`src/rtl/pim_cmd_arbiter.sv`:
```
// Two-requester round-robin command arbiter in front of the PIM block.
// Each accepted command is presented on registered pim_* outputs for exactly
// one EXEC cycle; the response is then held for the owner until consumed.
module pim_cmd_arbiter #(
    parameter int ADDR_W = 10,
    parameter int DATA_W = 32,
    parameter int CNT_W  = 16
) (
    input  logic                  clk,
    input  logic                  rst_n,
    input  logic [1:0]            req_valid,
    output logic [1:0]            req_ready,
    input  logic [5:0]            req_opcode,
    input  logic [2*ADDR_W-1:0]   req_addr_a,
    input  logic [2*ADDR_W-1:0]   req_addr_b,
    input  logic [2*ADDR_W-1:0]   req_addr_result,
    input  logic [2*DATA_W-1:0]   req_wdata,
    output logic [1:0]            rsp_valid,
    input  logic [1:0]            rsp_ready,
    output logic [DATA_W-1:0]     rsp_data,
    output logic                  rsp_err,
    output logic [2:0]            pim_opcode,
    output logic [ADDR_W-1:0]     pim_addr_a,
    output logic [ADDR_W-1:0]     pim_addr_b,
    output logic [ADDR_W-1:0]     pim_addr_result,
    output logic [DATA_W-1:0]     pim_write_data,
    input  logic [DATA_W-1:0]     pim_result,
    output logic [CNT_W-1:0]      cmd_count
);

    localparam logic [2:0] OP_NOP     = 3'b101;
    localparam logic [2:0] OP_INVALID = 3'b110;
    localparam logic [2:0] OP_READ    = 3'b111;

    typedef enum logic [1:0] {
        IDLE = 2'd0,
        EXEC = 2'd1,
        RESP = 2'd2
    } state_t;

    state_t state_reg, state_next;

    logic                owner_reg;
    logic                rr_last_reg;
    logic [2:0]          orig_op_reg;
    logic [1:0]          rsp_valid_reg;
    logic [DATA_W-1:0]   rsp_data_reg;
    logic                rsp_err_reg;
    logic [2:0]          pim_opcode_reg;
    logic [ADDR_W-1:0]   pim_addr_a_reg;
    logic [ADDR_W-1:0]   pim_addr_b_reg;
    logic [ADDR_W-1:0]   pim_addr_result_reg;
    logic [DATA_W-1:0]   pim_write_data_reg;
    logic [CNT_W-1:0]    cmd_count_reg;

    // Per-requester views of the packed request buses
    logic [2:0]          op_arr   [2];
    logic [ADDR_W-1:0]   addr_a_arr [2];
    logic [ADDR_W-1:0]   addr_b_arr [2];
    logic [ADDR_W-1:0]   addr_r_arr [2];
    logic [DATA_W-1:0]   wdata_arr  [2];

    genvar gi;
    generate
        for (gi = 0; gi < 2; gi++) begin : g_unpack
            assign op_arr[gi]     = req_opcode[3*gi +: 3];
            assign addr_a_arr[gi] = req_addr_a[ADDR_W*gi +: ADDR_W];
            assign addr_b_arr[gi] = req_addr_b[ADDR_W*gi +: ADDR_W];
            assign addr_r_arr[gi] = req_addr_result[ADDR_W*gi +: ADDR_W];
            assign wdata_arr[gi]  = req_wdata[DATA_W*gi +: DATA_W];
        end
    endgenerate

    // Lone valid requester wins; on contention the one not served last wins
    logic grant;
    logic handshake;
    assign grant     = (req_valid == 2'b11) ? ~rr_last_reg : req_valid[1];
    assign handshake = (state_reg == IDLE) && (|req_valid);

    // State register
    always_ff @(posedge clk or negedge rst_n) begin
        if (!rst_n) begin
            state_reg <= IDLE;
        end else begin
            state_reg <= state_next;
        end
    end

    // Next-state logic: IDLE -> EXEC (one cycle) -> RESP until owner consumes
    always_comb begin
        state_next = state_reg;
        case (state_reg)
            IDLE:    if (|req_valid) state_next = EXEC;
            EXEC:    state_next = RESP;
            RESP:    if (rsp_ready[owner_reg]) state_next = IDLE;
            default: state_next = IDLE;
        endcase
    end

    // Output logic: ready only to the granted requester while idle
    always_comb begin
        req_ready = 2'b00;
        if (handshake) begin
            req_ready[grant] = 1'b1;
        end
    end

    // Datapath: capture command, present to PIM, collect and hold response
    always_ff @(posedge clk or negedge rst_n) begin
        if (!rst_n) begin
            owner_reg           <= 1'b0;
            rr_last_reg         <= 1'b1;
            orig_op_reg         <= OP_NOP;
            rsp_valid_reg       <= 2'b00;
            rsp_data_reg        <= '0;
            rsp_err_reg         <= 1'b0;
            pim_opcode_reg      <= OP_NOP;
            pim_addr_a_reg      <= '0;
            pim_addr_b_reg      <= '0;
            pim_addr_result_reg <= '0;
            pim_write_data_reg  <= '0;
            cmd_count_reg       <= '0;
        end else begin
            case (state_reg)
                IDLE: begin
                    if (handshake) begin
                        // The PIM only ever sees a legal opcode; invalid becomes nop
                        pim_opcode_reg      <= (op_arr[grant] == OP_INVALID) ? OP_NOP : op_arr[grant];
                        pim_addr_a_reg      <= addr_a_arr[grant];
                        pim_addr_b_reg      <= addr_b_arr[grant];
                        pim_addr_result_reg <= addr_r_arr[grant];
                        pim_write_data_reg  <= wdata_arr[grant];
                        orig_op_reg         <= op_arr[grant];
                        owner_reg           <= grant;
                        rr_last_reg         <= grant;
                    end
                end
                EXEC: begin
                    rsp_data_reg   <= (orig_op_reg == OP_READ) ? pim_result : '0;
                    rsp_err_reg    <= (orig_op_reg == OP_INVALID);
                    rsp_valid_reg  <= owner_reg ? 2'b10 : 2'b01;
                    pim_opcode_reg <= OP_NOP;
                    cmd_count_reg  <= cmd_count_reg + CNT_W'(1);
                end
                RESP: begin
                    if (rsp_ready[owner_reg]) begin
                        rsp_valid_reg <= 2'b00;
                    end
                end
                default: begin
                    pim_opcode_reg <= OP_NOP;
                end
            endcase
        end
    end

    assign rsp_valid       = rsp_valid_reg;
    assign rsp_data        = rsp_data_reg;
    assign rsp_err         = rsp_err_reg;
    assign pim_opcode      = pim_opcode_reg;
    assign pim_addr_a      = pim_addr_a_reg;
    assign pim_addr_b      = pim_addr_b_reg;
    assign pim_addr_result = pim_addr_result_reg;
    assign pim_write_data  = pim_write_data_reg;
    assign cmd_count       = cmd_count_reg;

endmodule
```
`config.mk`:
```
export PLATFORM = ihp-sg13g2
export DESIGN_NAME = pim_cmd_arbiter
export DESIGN_NICKNAME = d
export VERILOG_FILES = /design/src/rtl/pim_cmd_arbiter.sv
export SDC_FILE = /design/constraint.sdc
export NUM_CORES = 1
export LEC_CHECK = 0
export ABC_CLOCK_PERIOD_IN_PS = 1650
export BUFFER_PORTS_ARGS = -buffer_cell sg13g2_buf_1
export CORE_ASPECT_RATIO = 1.5
export CORE_MARGIN = 25
export CORE_UTILIZATION = 45
export CTS_BUF_LIST = sg13g2_buf_2
export CTS_CLUSTER_DIAMETER = 150
export DETAILED_ROUTE_END_ITERATION = 8
export HOLD_SLACK_MARGIN = 0.06
export PLACE_DENSITY = 0.81
export SLEW_MARGIN = 10
export SYNTH_ARGS = -nofsm -noshare
export SYNTH_HDL_FRONTEND = slang
export SYNTH_SLANG_ARGS = --single-unit
```
`constraint.sdc`:
```
create_clock -name clk -period 1.65 [get_ports clk]
set_input_delay 0.2475 -clock clk [delete_from_list [all_inputs] [get_ports clk]]
set_output_delay 0.2475 -clock clk [all_outputs]
set_load 0.005 [all_outputs]
```
==> impl_metrics.env <==
export IMPL_grt_pass1_wl_um=47200
export IMPL_start_util=0.459
export IMPL_synth_top_cell_area_share=0.621
export IMPL_synth_area_leaders="dfrbpq_1, a22oi_1, mux2_1"
export IMPL_crit_path_start_kind="flop"
export IMPL_antenna_found_initial=0
export IMPL_final_instance_count_excl_fill=990
export IMPL_synth_cells=490
export IMPL_cts_tree="built"
export IMPL_worstSetupPathType="flop to flop"
export IMPL_root_buffer="buf_2"
export IMPL_cts_path_max_buffers=3
export IMPL_vias_per_cell=6.22
export IMPL_crit_path_max_fanout=8
export IMPL_pin_count=286
export IMPL_cp_arrival_ns=1.86
export IMPL_port_buffers=285
export IMPL_fmax_mhz=623
export IMPL_postLayoutCellArea_um2=14500
export IMPL_synth_largest_area_cell="dfrbpq_1"
export IMPL_grtUsageTotal=0.111
export IMPL_gp_congestion=0.622
export IMPL_clkSinkCount=123
export IMPL_grt_start_max_net_pins=17
export IMPL_num_rows=47
export IMPL_preCtsSetupSlack_ns=0.276
export IMPL_drv_fanout=1
export IMPL_yosysMostFrequentCell="dfrbpq_1"
export IMPL_setup_viol=0
export IMPL_hold_slack_ns=0.0819
export IMPL_post_route_period_util=0.973
export IMPL_drtPass1Iterations=5
export IMPL_cp_data_required_time_ns=1.90
export IMPL_yosysWarnings=1
export IMPL_outcome="finished with violations"
export IMPL_die_x_um=170
export IMPL_wl_per_cell_um=35.2
export IMPL_die_height_um=230
export IMPL_finClkSkew_ns=0.0214
export IMPL_finalWirelength_um=34900
export IMPL_drc=0
export IMPL_netlist_top_cells_count="dfrbpq_1, inv_1, a22oi_1, o21ai_1, mux2_1"
export IMPL_cp_end_kind="flop"
export IMPL_vias=6157
export IMPL_clock_latency_ns=0.42
export IMPL_ys_seq_area_frac=0.621
export IMPL_path_clk_slew_ns=0.07
export IMPL_min_path_type="primary input to flop"
export IMPL_dieArea_um2=39100
export IMPL_synth_cell_types=27
export IMPL_grt_pass1_vias=5972
export IMPL_synth_nets=658
export IMPL_cts_max_level=5
export IMPL_drv_slew=0
export IMPL_powerDensity_nw_per_um2=775
export IMPL_nNetsFinal=1155
export IMPL_ir_worst_vdd_uv=9830
export IMPL_antenna_cells=0
export IMPL_syn2layout_area_growth_pct=49.2
export IMPL_drive_gt1_frac=0.0768
export IMPL_p_leak_nw=551
export IMPL_tightest_slew_ns=0.308
export IMPL_avgSynthCellArea_um2=19.8
export IMPL_final_hold_viol_count=0
export IMPL_p_total_w=0.0112
export IMPL_synth_seq_cells=123
export IMPL_drtIter0Drc=535
export IMPL_layout_min_cycle_time_ns=1.61
export IMPL_coreArea_um2=21100
export IMPL_dpl_cell_area_um2=12000
export IMPL_slew_limit_headroom=0.877
export IMPL_dp_hpwl_um=21700
export IMPL_synth_cell_area_um2=9710
export IMPL_synth_ff_type="dfrbpq_1"
export IMPL_grt_overflow=0
export IMPL_numPlacedInstances=812
export IMPL_ant_nets=0
export IMPL_maxCapViolations=0
export IMPL_tritoncts_num_buffers=49
export IMPL_setup_ws_ns=0.0441
export IMPL_violations="max-fanout violations"
export IMPL_tap_cells=0
[where the power goes]
group          internal [W]  switching, W  total, W
sequential          0.00580      0.000541   0.00634
clock              0.000591      0.000791   0.00138
combinational       0.00167       0.00183   0.00351
total               0.00806       0.00317    0.0112
[repair_timing]
| action | in CTS | in global routing |
|---|---|---|
| gates resized for setup | 0 | 10 |
| setup buffers | 0 | 4 |
| hold buffers | 110 | 10 |
| setup endpoints to repair | 0 | 31 |
| endpoints found under the hold margin | 73 | 9 |
[worst paths after layout]
path,from,endpoint,slack (ns),cells past startpoint
min in group asynchronous,rst_n,pim_write_data[0]$_DFFE_PN0P_,0.13,1
min,req_wdata[34],pim_write_data[2]$_DFFE_PN0P_,0.08,3
max in group asynchronous,rst_n,pim_opcode[0]$_DFFE_PN1P_,0.94,3
min reg2reg,rsp_err$_DFFE_PN0P_,rsp_err$_DFFE_PN0P_,0.30,2
max,state_reg[0]$_DFFE_PN0P_,pim_addr_result[2]$_DFFE_PN0P_,0.04,7
max reg2reg,state_reg[0]$_DFFE_PN0P_,pim_addr_result[2]$_DFFE_PN0P_,0.04,7
[per-layer routing]
metal	routed length, um	GRT usage	part of all wire
Metal5	187	0	0.0054
Metal4	2560	0.00315	0.073
Metal3	15500	0.173	0.44
Metal2	16700	0.279	0.48
[cell families (layout without fill, tap and decap cells)]
group,Yosys count,after routing,synth area share
xor gates and xnor gates,16,16,0.0239
and+or+nand+nor,50,50,0.0488
buffers and inverters,116,616,0.0817
AOI/OAI and AO/OA,147,147,0.154
DFF,123,123,0.621
muxes,38,38,0.0710
[layout make-up]
type	instances	area, um^2
Fill cell	861	6660
Timing Repair Buffer	475	4620
Clock buffer	49	445
Inverter	87	475
Sequential cell	123	6030
Multi-Input combinational cell	251	2890
Clock inverter	5	27.2
[worst max-delay path, cell delays in order (launching register included)]
cell	delay, ns
dfrbpq_2	0.23
nor2_1	0.10
and3_2	0.21
buf_2	0.16
buf_4	0.15
a22oi_1	0.13
dlygate4sd3_1	0.42
o21ai_1	0.05
[per-stage QoR]
stage / TNS (ns) / util
finish: 0 / 0.685
floorplan: 0 / -
global route: -0.122 / 0.685
CTS: 0 / 0.674
global placement: 0 / 0.567
detailed placement: 0 / 0.567
[cells in the final DEF, fill, tap and decap left out, types with 4 or more instances in the layout]
master,synthesis,layout
a21o_1,5,5
a21oi_1,6,6
a22oi_1,77,77
buf_1,8,335
buf_2,15,63
buf_4,2,4
dfrbpq_1,123,122
dlygate4sd3_1,0,120
inv_1,86,91
mux2_1,38,38
nand2_1,15,15
nand3_1,7,7
nor2_1,6,6
nor2b_1,6,6
o21ai_1,58,58
xnor2_1,13,13
(Power assumes the default switching activity.)
